<file path="src/rtl/reg_file_dump.sv">
// rtl/reg_file_dump.sv - register file debug dump engine; optional checksum word via REG_FILE_DUMP_CHECKSUM_EN
module reg_file_dump #(
   parameter int DAT_W    = 32,
   parameter int ADDR_W   = 5,
   parameter int NUM_REGS = 32
) (
   input  logic              clk,
   input  logic              rst,
   input  logic              i_start,
   output logic              o_busy,
   output logic [ADDR_W-1:0] o_rf_rd_addr,
   input  logic [DAT_W-1:0]  i_rf_rd_dat,
   output logic              o_valid,
   input  logic              i_ready,
   output logic [DAT_W-1:0]  o_dat,
   output logic [ADDR_W-1:0] o_addr,
   output logic              o_last,
   output logic              o_done
);

`ifdef REG_FILE_DUMP_CHECKSUM_EN
   typedef enum logic [1:0] {S_IDLE = 2'd0, S_RUN = 2'd1, S_CSUM = 2'd2, S_DRAIN = 2'd3} state_t;
`else
   typedef enum logic [1:0] {S_IDLE = 2'd0, S_RUN = 2'd1, S_DRAIN = 2'd3} state_t;
`endif

   state_t            r_state;
   state_t            w_state_nxt;
   logic [ADDR_W-1:0] r_cnt;
`ifdef REG_FILE_DUMP_CHECKSUM_EN
   logic [DAT_W-1:0]  r_acc;
`endif
   logic              w_ld;
   logic              w_hs;
   logic              w_last_idx;

   // output register is empty or being consumed on this edge
   assign w_ld       = ~o_valid | i_ready;
   assign w_hs       = o_valid & i_ready;
   // termination is by compare against the last index, never by counter wrap
   assign w_last_idx = (r_cnt == ADDR_W'(NUM_REGS - 1));

   // state register
   always_ff @(posedge clk or posedge rst) begin
      if (rst) begin
         r_state <= S_IDLE;
      end else begin
         r_state <= w_state_nxt;
      end
   end

   // next-state logic and register file read address
   always_comb begin
      w_state_nxt  = r_state;
      o_rf_rd_addr = '0;
      case (r_state)
         S_IDLE: begin
            if (i_start) w_state_nxt = S_RUN;
         end
         S_RUN: begin
            o_rf_rd_addr = r_cnt;
            if (w_ld && w_last_idx) begin
`ifdef REG_FILE_DUMP_CHECKSUM_EN
               w_state_nxt = S_CSUM;
`else
               w_state_nxt = S_DRAIN;
`endif
            end
         end
`ifdef REG_FILE_DUMP_CHECKSUM_EN
         S_CSUM: begin
            if (w_ld) w_state_nxt = S_DRAIN;
         end
`endif
         S_DRAIN: begin
            if (w_hs) w_state_nxt = S_IDLE;
         end
         default: w_state_nxt = S_IDLE;
      endcase
   end

   // stream output register, walk counter, accumulator and status flags
   always_ff @(posedge clk or posedge rst) begin
      if (rst) begin
         r_cnt   <= '0;
`ifdef REG_FILE_DUMP_CHECKSUM_EN
         r_acc   <= '0;
`endif
         o_busy  <= 1'b0;
         o_valid <= 1'b0;
         o_dat   <= '0;
         o_addr  <= '0;
         o_last  <= 1'b0;
         o_done  <= 1'b0;
      end else begin
         o_done <= 1'b0;
         case (r_state)
            S_IDLE: begin
               if (i_start) begin
                  r_cnt  <= '0;
`ifdef REG_FILE_DUMP_CHECKSUM_EN
                  r_acc  <= '0;
`endif
                  o_busy <= 1'b1;
               end
            end
            S_RUN: begin
               if (w_ld) begin
                  o_dat   <= i_rf_rd_dat;
                  o_addr  <= r_cnt;
                  o_valid <= 1'b1;
                  r_cnt   <= r_cnt + ADDR_W'(1);
`ifdef REG_FILE_DUMP_CHECKSUM_EN
                  r_acc   <= r_acc ^ i_rf_rd_dat;
`else
                  if (w_last_idx) o_last <= 1'b1;
`endif
               end
            end
`ifdef REG_FILE_DUMP_CHECKSUM_EN
            S_CSUM: begin
               if (w_ld) begin
                  o_dat   <= r_acc;
                  o_addr  <= '0;
                  o_last  <= 1'b1;
                  o_valid <= 1'b1;
               end
            end
`endif
            S_DRAIN: begin
               if (w_hs) begin
                  o_valid <= 1'b0;
                  o_last  <= 1'b0;
                  o_busy  <= 1'b0;
                  o_done  <= 1'b1;
               end
            end
            default: begin
            end
         endcase
      end
   end

endmodule

</file>
<file path="config.mk">
export PLATFORM = ihp-sg13g2
export DESIGN_NAME = reg_file_dump
export DESIGN_NICKNAME = d
export VERILOG_FILES = /design/src/rtl/reg_file_dump.sv
export SDC_FILE = /design/constraint.sdc
export NUM_CORES = 1
export LEC_CHECK = 0
export ABC_CLOCK_PERIOD_IN_PS = 2110
export BUFFER_PORTS_ARGS = -buffer_cell sg13g2_buf_2
export CAP_MARGIN = 25
export CORE_MARGIN = 20
export CORE_UTILIZATION = 53
export CTS_BUF_LIST = sg13g2_buf_16
export DETAILED_ROUTE_END_ITERATION = 10
export PLACE_DENSITY = 0.86
export SLEW_MARGIN = 20
export SYNTH_ARGS = -nofsm -noshare
export SYNTH_HDL_FRONTEND = slang
export SYNTH_SLANG_ARGS = --single-unit
</file>
<file path="constraint.sdc">
create_clock -name clk -period 2.11 [get_ports clk]
set_input_delay 0.211 -clock clk [delete_from_list [all_inputs] [get_ports clk]]
set_output_delay 0.211 -clock clk [all_outputs]
set_load 0.01 [all_outputs]
</file>
# Word level (Yosys, flattened, before mapping)
# Cells that the tools add are included.
# word_totals
out_inout_bits	46
input_bits	36
word_cells	49
register_bits	48
# op_classes
mux	18
n_reduce_logical	11
n_eq_ne	8
bitwise_logic	3
add_sub_neg	1
# op_table
cell	count
$mux 5	3
$reduce_and 3->1	4
$ne 2x2->1 const B	5
$pmux 5 s2	1
$mux 1	7
$mux 2	3
$pmux 1 s2	3
$pmux 2 s3	1
$reduce_bool 2->1	3
$add 5x1->5 const B	1
$eq 5x5->1 const B	1
$reduce_and 4->1	1
$eq 2x1->1 const B	1
$eq 2x2->1 const B	1
$logic_not 2->1	1
$reduce_and 2->1	1
$and 1x1->1	1
$logic_and 1x1->1	1
$not 1->1	1
$or 1x1->1	1

# Logic depth before layout (Yosys ltp)
# Gate-level depths: netlist of run 1.
# depth
ltp_word	5
ltp_mapped	6
mapped_depth_nobuf	4

# Least setup slack after synthesis of run 1
# No wires, ideal clock.
# synth_path
path_type	register -> register
startpoint	register r_state[0]
endpoint	register o_dat[12]
setup_slack_ns	1.169
setup_ns	0.118
t_arrival_ns	0.823
path_buffers	2
t_required_ns	1.992
period_less_slack_ns	0.941
stages_incl_launch_ff	6
path_cell_list	dfrbpq_1 > nor2b_2 > nand2_2 > buf_8 > buf_8 > mux2_1
# synth_between
elab_chain_cells	2
# synth_lines
item	line	text
from (decl)	27	state_t r_state;
from (signal assigned)	48	r_state <= w_state_nxt;
$eq 2x1->1	97	case (r_state)
$reduce_and 2->1 (no line)	n/a	
to (signal assigned)	109	o_dat <= i_rf_rd_dat;
to (decl)	15	output logic [DAT_W-1:0] o_dat,
# Every way passes these cells.
# A chain may end at the register's enable or synchronous reset.

# Worst setup path in the final report of run 1
# layout_path
startpoint	register o_valid
endpoint	register o_dat[2]
# layout_between
elab_chain_cells	3
# layout_lines
item	line	text
from (decl)	13	output logic o_valid,
from (signal assigned)	90	o_valid <= 1'b0;
from (signal assigned)	111	o_valid <= 1'b1;
from (signal assigned)	132	o_valid <= 1'b0;
$not 1->1	38	assign w_ld = ~o_valid | i_ready;
$or 1x1->1	38	
$reduce_and 2->1 (no line)	n/a	
# Every way passes these cells.

==> results of run 1 <==
## worst max-delay path: stages, from the launching register on
cell      delay [ns]
dfrbpq_1        0.23
nand2b_1        0.13
nand2_2         0.11
buf_1           0.18
buf_1           0.25
mux2_1          0.21
## Yosys cell counts (all sizes together), types with 2 or more instances
master  instances
nand2          12
inv             4
o21ai           6
mux2           35
nand4           2
and2            7
nand3           3
buf             4
a21o            5
dfrbpq         48
nand2b          3
nor2            2
## state kept, by name, indices dropped and copies added, names as in the netlist
name,flops
r_cnt,5
o_last,1
o_addr,5
o_busy,1
o_done,1
o_dat,32
o_valid,1
r_state,2
## layout make-up
cell class | count | area, µm²
fill | 244 | 1440
clock buffer | 9 | 408
inverter | 4 | 21.8
multi-input combinational | 84 | 1100
timing repair buffer | 96 | 844
sequential | 48 | 2350
## worst max path at each step
stage / startpoint / to / cells after the start
3_5_place_dp: i_ready / o_dat[12] / 6
6_report: o_valid / o_dat[2] / 5
2_1_floorplan: rst / o_addr[0] / 1
3_3_place_gp: i_ready / o_dat[19] / 6
4_1_cts: o_valid / o_dat[12] / 5
5_1_grt: o_valid / o_dat[13] / 5
## cells by family (layout without fill, tap and decap cells)
logic type	Yosys count	in the layout
XOR/XNOR	1	1
flip-flops	48	48
AO/OA/AOI/OAI	12	12
buffers and inverters	8	109
AND/OR/NAND/NOR	36	36
multiplexers	35	35
## metal layers
metal   vias up  global-route usage, %  share of wire, %
Metal5        -                      0                 0
Metal4        0                      0              0.22
Metal3       10                   9.85                44
Metal2      608                   16.7                56
Metal1      729                      -                 -
## per-stage QoR
stage | utilization, % | area, µm² | worst slack (ns)
global placement | 70.0 | 4320 | 0.881
CTS | 76.6 | 4730 | 0.880
global route | 76.6 | 4730 | 0.792
finish | 76.6 | 4730 | 0.875
floorplan | - | 3560 | 0.852
detailed placement | 70.0 | 4320 | 0.807
## placed cells by master, fill, tap and decap left out, types with 2 or more instances in the layout
cell type	n
nor2_1	2
and2_1	7
mux2_1	35
nand2_1	11
nand4_1	2
buf_1	15
buf_16	9
a21o_1	5
nand2b_1	3
inv_1	4
buf_2	81
dfrbpq_1	48
nand3_1	3
o21ai_1	6
## power groups by stage
stage | Clock (µW) | Combinational, µW | Sequential (µW)
after floorplan | 0 | 194 | 1550
after global placement | 0 | 403 | 1540
after detailed placement | 0 | 413 | 1540
after CTS | 879 | 417 | 1530
after global routing | 907 | 448 | 1550
final | 867 | 408 | 1530
==> summary.md, run 1 <==
| Metric | Value |
|---|---|
| Routed length on Metal2 | `about 3900 µm` |
| Die width | `roughly 120 µm` |
| Compound-Gate Fraction of Synth Area | `under 10%` |
| Top post-synthesis cells by area | `dfrbpq_1, mux2_1, nand2_1, buf_8, a21o_1` |
| LEAKAGE | `between 0.1 and 0.15 µW` |
| Cell area after synthesis | `3560 µm²` |
| Core region area | `6170 µm²` |
| Share of the synthesized area in the top cell type | `between 60% and 70%` |
| Maximum clock insertion buffer count | `2` |
| Starting Density | `a little under 60%` |
| Yosys cell types | `23` |
| Min-Delay Path Class | `input port to flip-flop` |
| Io pins | `82` |
| Comb pwr share | `between 10% and 20%` |
| Slew @ Worst Pin | `~0.24 ns` |
| Vias/cell | `roughly 5.6` |
| Tot Pwr | `roughly 2800 µW` |
| Sequential share of power | `54.5%` |
| Mapped Nets | `approximately 180` |
| Final Slew Violations | `0` |
| Initial drt markers | `80` |
| Avg WL per Cell | `about 29 µm` |
| Area delta synth->final | `32.8%` |
| Cell-internal power | `between 2000 and 2500 µW` |
| Post-Syn Instances | `between 100 and 150` |
| RSZ-0062 raised after global routing | `false` |
| Final Setup Violations | `0` |
| Setup Fix Bufs, Post-CTS | `0` |
| Post-CTS sizing | `0` |
| YS warnings | `1` |
| Gr usage total | `roughly 6.4%` |
| Initial antenna violation count | `0` |
| Via total after detailed routing | `1347` |
| Mean Syn Cell Area | `around 25 µm²` |
| Seq/Total Area, Yosys | `about two thirds` |
| Main combinational cell family by area after synthesis | `multiplexers` |
| Vias in the first global route | `around 1.4k` |
| Crit-path max FO | `8` |
| R2r setup slk | `slightly below 0.9 ns` |
| Final hold slack | `~0.24 ns` |
| Final cycle utilization of the critical path | `about three fifths` |
| Hold endpoint | `o_dat[15]` |
| CTS buffer count | `9` |
| VDD IR-drop max | `~0.0043 V` |
| Non-filler instance count after layout | `between 200 and 250` |
| Crit start category | `flip-flop` |
| Slew HR | `between 90% and 100%` |
| Register bit total from synthesis | `between 40 and 50` |
| # Taps | `0` |
| RR Endpoint | `o_dat[2]` |
| Clock sink total | `between 40 and 50` |
| Max Fclk | `around 0.81 GHz` |
| First-pass GRT wire length | `10100 µm` |
| Worst skew pair latency | `~0.16 ns` |
| Largest area contributor in the netlist | `dfrbpq_1` |
| Crit end category | `flip-flop` |
| Placer Congestion | `just over 0.5` |
| Cells on Worst Hold Path | `2` |
| Pre-antenna DRT Iters | `4` |
| PwrDens | `roughly 590 nW/µm²` |
| Min-Delay Startpoint | `i_rf_rd_dat[15]` |
| DRT antenna net count | `0` |
| Share of layout cells above drive strength 1 | `38.2%` |
| Crit Path Category | `flip-flop to flip-flop` |
| # rows | `20` |
| Dpl hpwl | `5610 µm` |
| Sw Ratio | `18.2%` |
| Die ar. | `14900 µm²` |
| GRT overflow | `0` |
| MaxCap Viol Count | `0` |
| Final nets | `between 200 and 300` |
| Critical Path AT | `about 1.3 ns` |
| Mux cell area share after synthesis | `between 10% and 20%` |
| DRC | `0` |
| Reg2Reg Depth | `5` |
| R2R Path Start | `o_valid` |
| Status | `complete, no violations` |
| CP required | `~2.2 ns` |
| Placed cell count | `232` |
| Port Buffers | `81` |
| CTS Hold Bufs | `0` |
| Net Sw Power | `around 510 µW` |
| Clk slew on worst S/H paths | `approximately 0.020 ns` |
| DR WL Metal4 | `approximately 15 µm` |
| Clk_skew | `roughly 0.0015 ns` |
| Largest net degree at the start of global routing | `9` |
| Die Ht | `about 120 µm` |
| Final hold vios | `0` |
| Simple-gate share of the synthesized area | `under 10%` |
| Top FF cell, synth | `dfrbpq_1` |
| Clk pwr share | `between 30 and 40%` |
| Final sum of negative setup slack | `0 ns` |
| CTS H-tree lvls | `3` |
| Antenna cells | `0` |
| Clock root buffer | `buf_16` |
| Minimum clock period | `around 1.2 ns` |
| XOR/XNOR Fraction of Synth Area | `0.408%` |
| Max-fanout violation count | `0` |
| Drt total wl | `roughly 6900 µm` |
| Clock tree from TritonCTS | `built` |
| Routed wl Metal3 | `3030 µm` |
No activity file was read; power rests on OpenSTA's default activity.
==> run 2, diff against run 1 <==
--- a/config.mk
+++ b/config.mk
@@ -5,14 +5,14 @@
 export SDC_FILE = /design/constraint.sdc
 export NUM_CORES = 1
 export LEC_CHECK = 0
-export ABC_CLOCK_PERIOD_IN_PS = 2110
+export ABC_CLOCK_PERIOD_IN_PS = 1300
 export BUFFER_PORTS_ARGS = -buffer_cell sg13g2_buf_2
 export CAP_MARGIN = 25
 export CORE_MARGIN = 20
-export CORE_UTILIZATION = 53
+export CORE_UTILIZATION = 49
 export CTS_BUF_LIST = sg13g2_buf_16
 export DETAILED_ROUTE_END_ITERATION = 10
-export PLACE_DENSITY = 0.86
+export PLACE_DENSITY = 0.8
 export SLEW_MARGIN = 20
 export SYNTH_ARGS = -nofsm -noshare
 export SYNTH_HDL_FRONTEND = slang
==> constraint.sdc (replaced) <==
create_clock -name clk -period 1.3 [get_ports clk]
set_input_delay 0.13 -clock clk [delete_from_list [all_inputs] [get_ports clk]]
set_output_delay 0.13 -clock clk [all_outputs]
set_load 0.01 [all_outputs]
==> summary.md, run 2 (synthesis gave the netlist of run 1 again) <==
| Metric | Value |
|---|---|
| Drt total wl | `6920 µm (was 6910 µm)` |
| Status | `complete, no violations (unchanged)` |
| Final Slew Violations | `0 (unchanged)` |
| Sequential share of power | `54.4% (was 54.5%)` |
| Maximum clock insertion buffer count | `2 (unchanged)` |
| R2r setup slk | `0.24 ns (was 0.88 ns)` |
| Clock sink total | `48 (unchanged)` |
| Final sum of negative setup slack | `0 ns (unchanged)` |
| Sw Ratio | `18.1% (was 18.2%)` |
| Cells on Worst Hold Path | `2 (unchanged)` |
| Top reg by flops | `o_dat (unchanged)` |
| Antenna cells | `0 (unchanged)` |
| Routed wl Metal3 | `3030 µm (about the same)` |
| Critical Path AT | `1.10 ns (was 1.27 ns)` |
| Clk_skew | `0.00436 ns (was 0.00154 ns)` |
| Initial drt markers | `67 (was 80)` |
| Tot Pwr | `4550 µW (was 2810 µW)` |
| VDD IR-drop max | `0.00492 V (was 0.00430 V)` |
| Port Buffers | `81 (unchanged)` |
| DR top layer | `Metal4 (unchanged)` |
| Max reg flops | `32 (unchanged)` |
| Crit-path max FO | `7 (was 8)` |
| Cell-internal power | `3730 µW (was 2290 µW)` |
| Final Setup Violations | `0 (unchanged)` |
| Placer Congestion | `0.556 (was 0.512)` |
| Largest registers | `o_dat x32, o_addr x5, r_cnt x5 (unchanged)` |
| GRT overflow | `0 (unchanged)` |
| Initial antenna violation count | `0 (unchanged)` |
| Max-fanout violation count | `0 (unchanged)` |
| RR Endpoint | `r_cnt[4] (was o_dat[2])` |
| Hold endpoint | `o_dat[4] (was o_dat[15])` |
| DRT antenna net count | `0 (unchanged)` |
| Area delta synth->final | `33.2% (was 32.8%)` |
| LEAKAGE | `0.163 µW (was 0.131 µW)` |
| Share of layout cells above drive strength 1 | `40.1% (was 38.2%)` |
| Crit start category | `flip-flop (unchanged)` |
| Reg2Reg Depth | `5 (unchanged)` |
| Pre-antenna DRT Iters | `4 (unchanged)` |
| Starting Density | `52.8% (was 57.7%)` |
| Post-CTS sizing | `0 (unchanged)` |
| Final cycle utilization of the critical path | `81.6% (was 58.5%)` |
| Die Ht | `125 µm (was 122 µm)` |
| Vias/cell | `5.49 (was 5.59)` |
| Minimum clock period | `1.06 ns (was 1.23 ns)` |
| Final nets | `280 (was 279)` |
| Slew @ Worst Pin | `0.258 ns (was 0.244 ns)` |
| Most frequent cells in the layout | `buf_2, dfrbpq_1, mux2_1 (unchanged)` |
| MaxCap Viol Count | `0 (unchanged)` |
| Avg WL per Cell | `28.6 µm (was 28.7 µm)` |
| Clk pwr share | `31.0% (was 30.9%)` |
| Via total after detailed routing | `1328 (was 1347)` |
| Clock tree from TritonCTS | `built (unchanged)` |
| Slew HR | `89.7% (was 90.3%)` |
| Clk slew on worst S/H paths | `0.02 ns (about the same)` |
| CTS Hold Bufs | `0 (unchanged)` |
| Die width | `125 µm (was 122 µm)` |
| Crit Path Category | `flip-flop to flip-flop (unchanged)` |
| CTS buffer count | `9 (unchanged)` |
| Routed length on Metal2 | `3850 µm (was 3870 µm)` |
| Setup Fix Bufs, Post-CTS | `0 (unchanged)` |
| DRC | `0 (unchanged)` |
| Placed cell count | `233 (was 232)` |
| Largest net degree at the start of global routing | `9 (unchanged)` |
| DR WL Metal4 | `50 µm (was 15 µm)` |
| Core region area | `6740 µm² (was 6170 µm²)` |
| Most common cell after layout, fill and taps aside | `buf_2 (unchanged)` |
| Min-Delay Path Class | `input port to flip-flop (unchanged)` |
| # rows | `21 (was 20)` |
| Dpl hpwl | `5590 µm (was 5610 µm)` |
| Vias in the first global route | `1441 (was 1410)` |
| First-pass GRT wire length | `10500 µm (was 10100 µm)` |
| Worst skew pair latency | `0.16 ns (about the same)` |
| Non-filler instance count after layout | `242 (was 241)` |
| PwrDens | `960 nW/µm² (was 594 nW/µm²)` |
| CP required | `1.34 ns (was 2.15 ns)` |
| Comb pwr share | `14.6% (was 14.5%)` |
| Net Sw Power | `825 µW (was 511 µW)` |
| Clock root buffer | `buf_16 (unchanged)` |
| # Taps | `0 (unchanged)` |
| Max Fclk | `0.943 GHz (was 0.810 GHz)` |
| Final hold slack | `0.159 ns (was 0.244 ns)` |
| Gr usage total | `6.31% (was 6.43%)` |
| Die ar. | `15700 µm² (was 14900 µm²)` |
| Crit end category | `flip-flop (unchanged)` |
| Final hold vios | `0 (unchanged)` |
| Min-Delay Startpoint | `i_rf_rd_dat[4] (was i_rf_rd_dat[15])` |
| R2R Path Start | `r_state[0] (was o_valid)` |
| RSZ-0062 raised after global routing | `false (unchanged)` |
| CTS H-tree lvls | `3 (unchanged)` |
| Io pins | `82 (unchanged)` |
[run 2: power by group through the flow]
| stage | clock network, µW | registers (µW) | logic [µW] |
|---|---|---|---|
| final | 1410 | 2470 | 666 |
| after global routing | 1490 | 2500 | 734 |
| after floorplan | 0 | 2510 | 315 |
| after global placement | 0 | 2480 | 669 |
| after detailed placement | 0 | 2490 | 680 |
| after CTS | 1430 | 2480 | 689 |
[run 2: cell type report]
type	instances	area, µm²
fill	313	2000
clock buffer	9	408
sequential	48	2350
multi-input combinational	84	1100
timing repair buffer	97	860
inverter	4	21.8
[run 2: critical path, cell delays in order, from the launching register on]
cell and delay (ns):
dfrbpq_1 0.19, buf_1 0.12, nand3b_1 0.08, nand3_1 0.25
nor4_1 0.18, a21o_1 0.11
[run 2: how the worst max path moves through the flow]
| stage | start | endpoint | slack (ns) | depth (start not counted) |
|---|---|---|---|---|
| 3_3_place_gp | r_state[0] | r_cnt[4] | 0.27 | 5 |
| 5_1_grt | r_state[0] | r_cnt[2] | 0.14 | 5 |
| 2_1_floorplan | rst | o_addr[0] | 0.12 | 1 |
| 3_5_place_dp | r_state[0] | r_cnt[2] | 0.26 | 5 |
| 4_1_cts | r_state[0] | r_cnt[4] | 0.24 | 5 |
| 6_report | r_state[0] | r_cnt[4] | 0.24 | 5 |
[run 2: metal layers]
| layer | up-vias | GRT usage (%) |
|---|---|---|
| Metal1 | 736 | - |
| Metal3 | 14 | 9.71 |
| Metal2 | 578 | 16.4 |
| Metal4 | 0 | 0 |
| Metal5 | - | 0 |
[run 2: metrics by stage]
stage | util (%) | setup slack [ns] | cell area, µm²
finish | 70.3 | 0.240 | 4740
global route | 70.3 | 0.138 | 4740
CTS | 70.3 | 0.245 | 4740
detailed placement | 64.3 | 0.256 | 4330
global placement | 64.3 | 0.267 | 4330
floorplan | - | 0.123 | 3560
==> run 3, diff against run 2 <==
--- a/config.mk
+++ b/config.mk
@@ -5,7 +5,7 @@
 export SDC_FILE = /design/constraint.sdc
 export NUM_CORES = 1
 export LEC_CHECK = 0
-export ABC_CLOCK_PERIOD_IN_PS = 1300
+export ABC_CLOCK_PERIOD_IN_PS = 990
 export BUFFER_PORTS_ARGS = -buffer_cell sg13g2_buf_2
 export CAP_MARGIN = 25
 export CORE_MARGIN = 20
==> constraint.sdc (replaced) <==
create_clock -name clk -period 0.99 [get_ports clk]
set_input_delay 0.099 -clock clk [delete_from_list [all_inputs] [get_ports clk]]
set_output_delay 0.099 -clock clk [all_outputs]
set_load 0.01 [all_outputs]
==> summary.md, run 3 (synthesis gave the netlist of run 1 again) <==
| Metric | Value |
|---|---|
| DRC | `0 (unchanged)` |
| Pre-antenna DRT Iters | `4 (unchanged)` |
| Crit path buf inv count | `1 (unchanged)` |
| Slew @ Worst Pin | `0.224 ns (was 0.258 ns)` |
| Worst-path cell chain | `nand2b_1 > nand2_2 > buf_2 > mux2_1 (was buf_1 > nand3b_1 > nand3_1 > nor4_1 > a21o_1)` |
| Die width | `125 µm (unchanged)` |
| Cells on Worst Hold Path | `2 (unchanged)` |
| Net Sw Power | `1110 µW (was 825 µW)` |
| Dpl hpwl | `5740 µm (was 5590 µm)` |
| Vias in the first global route | `1541 (was 1441)` |
| Share of layout cells above drive strength 1 | `40.9% (was 40.1%)` |
| Slew HR | `91.1% (was 89.7%)` |
| Crit end category | `flip-flop (unchanged)` |
| Max incr delay on CP | `0.23 ns (was 0.25 ns)` |
| Max Fclk | `1.04 GHz (was 0.943 GHz)` |
| Starting Density | `52.8% (unchanged)` |
| Worst path slowest cell | `dfrbpq_1 (was nand3_1)` |
| Sw Ratio | `18.5% (was 18.1%)` |
| Largest registers | `o_dat x32, o_addr x5, r_cnt x5 (unchanged)` |
| Minimum clock period | `0.959 ns (was 1.06 ns)` |
| PwrDens | `1250 nW/µm² (was 960 nW/µm²)` |
| Final hold vios | `0 (unchanged)` |
| Initial drt markers | `71 (was 67)` |
| Avg WL per Cell | `29.0 µm (was 28.6 µm)` |
| Die Ht | `125 µm (unchanged)` |
| Routed length on Metal2 | `3860 µm (was 3850 µm)` |
| GRT overflow | `0 (unchanged)` |
| Placer Congestion | `0.570 (was 0.556)` |
| Pre-CTS setup slack | `0.0148 ns (was 0.256 ns)` |
| Reg2Reg Depth | `4 (was 5)` |
| CTS buffer count | `9 (unchanged)` |
| Crit. path cell count | `4 (was 5)` |
| First-pass GRT wire length | `10900 µm (was 10500 µm)` |
| Clock sink total | `48 (unchanged)` |
| DR WL Metal4 | `88 µm (was 50 µm)` |
| # rows | `21 (unchanged)` |
| Antenna cells | `0 (unchanged)` |
| Crit Path Category | `flip-flop to flip-flop (unchanged)` |
| Crit-path max FO | `8 (was 7)` |
| Max-fanout violation count | `0 (unchanged)` |
| Core region area | `6740 µm² (unchanged)` |
| Final Setup Violations | `0 (unchanged)` |
| Vias/cell | `5.65 (was 5.49)` |
| Cell-internal power | `4920 µW (was 3730 µW)` |
| Min-Delay Path Class | `input port to flip-flop (unchanged)` |
| Final Util | `71.3% (was 70.3%)` |
| Sequential share of power | `53.5% (was 54.4%)` |
| Tot Pwr | `6040 µW (was 4550 µW)` |
| Max reg flops | `32 (unchanged)` |
| Area delta synth->final | `35.2% (was 33.2%)` |
| MaxCap Viol Count | `0 (unchanged)` |
| Most frequent cells in the layout | `buf_2, dfrbpq_1, mux2_1 (unchanged)` |
| Final Slew Violations | `0 (unchanged)` |
| Gr usage total | `6.45% (was 6.31%)` |
| Status | `complete, no violations (unchanged)` |
| Port Buffers | `81 (unchanged)` |
| Drt total wl | `7170 µm (was 6920 µm)` |
| Clk_skew | `0.00249 ns (was 0.00436 ns)` |
| LEAKAGE | `0.161 µW (was 0.163 µW)` |
| Largest net degree at the start of global routing | `9 (unchanged)` |
| Clk pwr share | `30.8% (was 31.0%)` |
| Die ar. | `15700 µm² (unchanged)` |
| Initial antenna violation count | `0 (unchanged)` |
| RSZ-0062 raised after global routing | `true (was false)` |
| DRT antenna net count | `0 (unchanged)` |
| Top reg by flops | `o_dat (unchanged)` |
| Most common cell after layout, fill and taps aside | `buf_2 (unchanged)` |
| Io pins | `82 (unchanged)` |
| Crit path max-delay family | `simple AND/OR/NAND/NOR gates (unchanged)` |
| Crit start category | `flip-flop (unchanged)` |
| Maximum clock insertion buffer count | `2 (unchanged)` |
| Slack of the critical path | `0.0311 ns (was 0.240 ns)` |
| Comb pwr share | `15.7% (was 14.6%)` |
| Final nets | `285 (was 280)` |
| Final cycle utilization of the critical path | `96.9% (was 81.6%)` |
| Worst skew pair latency | `0.16 ns (about the same)` |
| Clock tree from TritonCTS | `built (unchanged)` |
| CP required | `1.03 ns (was 1.34 ns)` |
| CTS H-tree lvls | `3 (unchanged)` |
| Critical Path AT | `1.00 ns (was 1.10 ns)` |
| Routed wl Metal3 | `3220 µm (was 3030 µm)` |
| Via total after detailed routing | `1395 (was 1328)` |
| VDD IR-drop max | `0.00928 V (was 0.00492 V)` |
| # Taps | `0 (unchanged)` |
| Clk slew on worst S/H paths | `0.02 ns (about the same)` |
| Clock root buffer | `buf_16 (unchanged)` |
## run 3: cell types whose count changed in the layout (fill, tap and decap cells not counted)
cell / before / now
buf_4: 0 / 2
buf_1: 11 / 13
inv_2: 0 / 1
inv_1: 4 / 3
buf_8: 0 / 1
## run 3: routing by layer
layer,part of all wire (%),track usage [%],vias to the layer above
Metal1,-,-,741
Metal2,54,16.5,636
Metal3,45,10.1,18
Metal4,1.2,0,0
Metal5,0,0,-
## run 3: worst paths after layout
| path | startpoint | slack [ns] | endpoint |
|---|---|---|---|
| worst max-delay path | o_valid | 0.03 | o_dat[13] |
| worst min-delay path | i_rf_rd_dat[2] | 0.13 | o_dat[2] |
| worst max register to register | o_valid | 0.03 | o_dat[13] |
| worst min register to register | o_addr[0] | 0.29 | o_addr[0] |
| max in group asynchronous | rst | 0.46 | o_dat[7] |
| min in group asynchronous | rst | 0.24 | o_dat[12] |
## run 3: cell type report
cell class                      instances  area, µm²
Inverter                                4       23.6
Multi-Input combinational cell         84       1100
Timing Repair Buffer                  102        927
Fill cell                             298       1930
Sequential cell                        48       2350
Clock buffer                            9        408
## run 3: stage by stage
stage | hold WS, ns | setup TNS (ns) | std cells | area, µm²
6_report | 0.131 | 0 | 247 | 4810
5_1_grt | 0.122 | -0.554 | 247 | 4810
4_1_cts | 0.120 | 0 | 245 | 4780
3_5_place_dp | 0.281 | 0 | 236 | 4370
3_3_place_gp | 0.279 | 0 | 236 | 4370
2_1_floorplan | 0.217 | 0 | 140 | 3560
## run 3: what timing repair did
item	4_1_cts	5_1_grt
setup buffers	0	2
pin swaps	0	2
endpoints found under the setup margin	1	39
hold buffers	0	0
gates resized for setup	1	4
cloned	0	0
## run 3: power groups by stage
stage	Clock, µW	Sequential (µW)	Combinational [µW]
global placement	0	3240	923
floorplan	0	3300	414
global route	1950	3260	1040
detailed placement	0	3250	940
finish	1860	3230	948
CTS	1890	3240	954
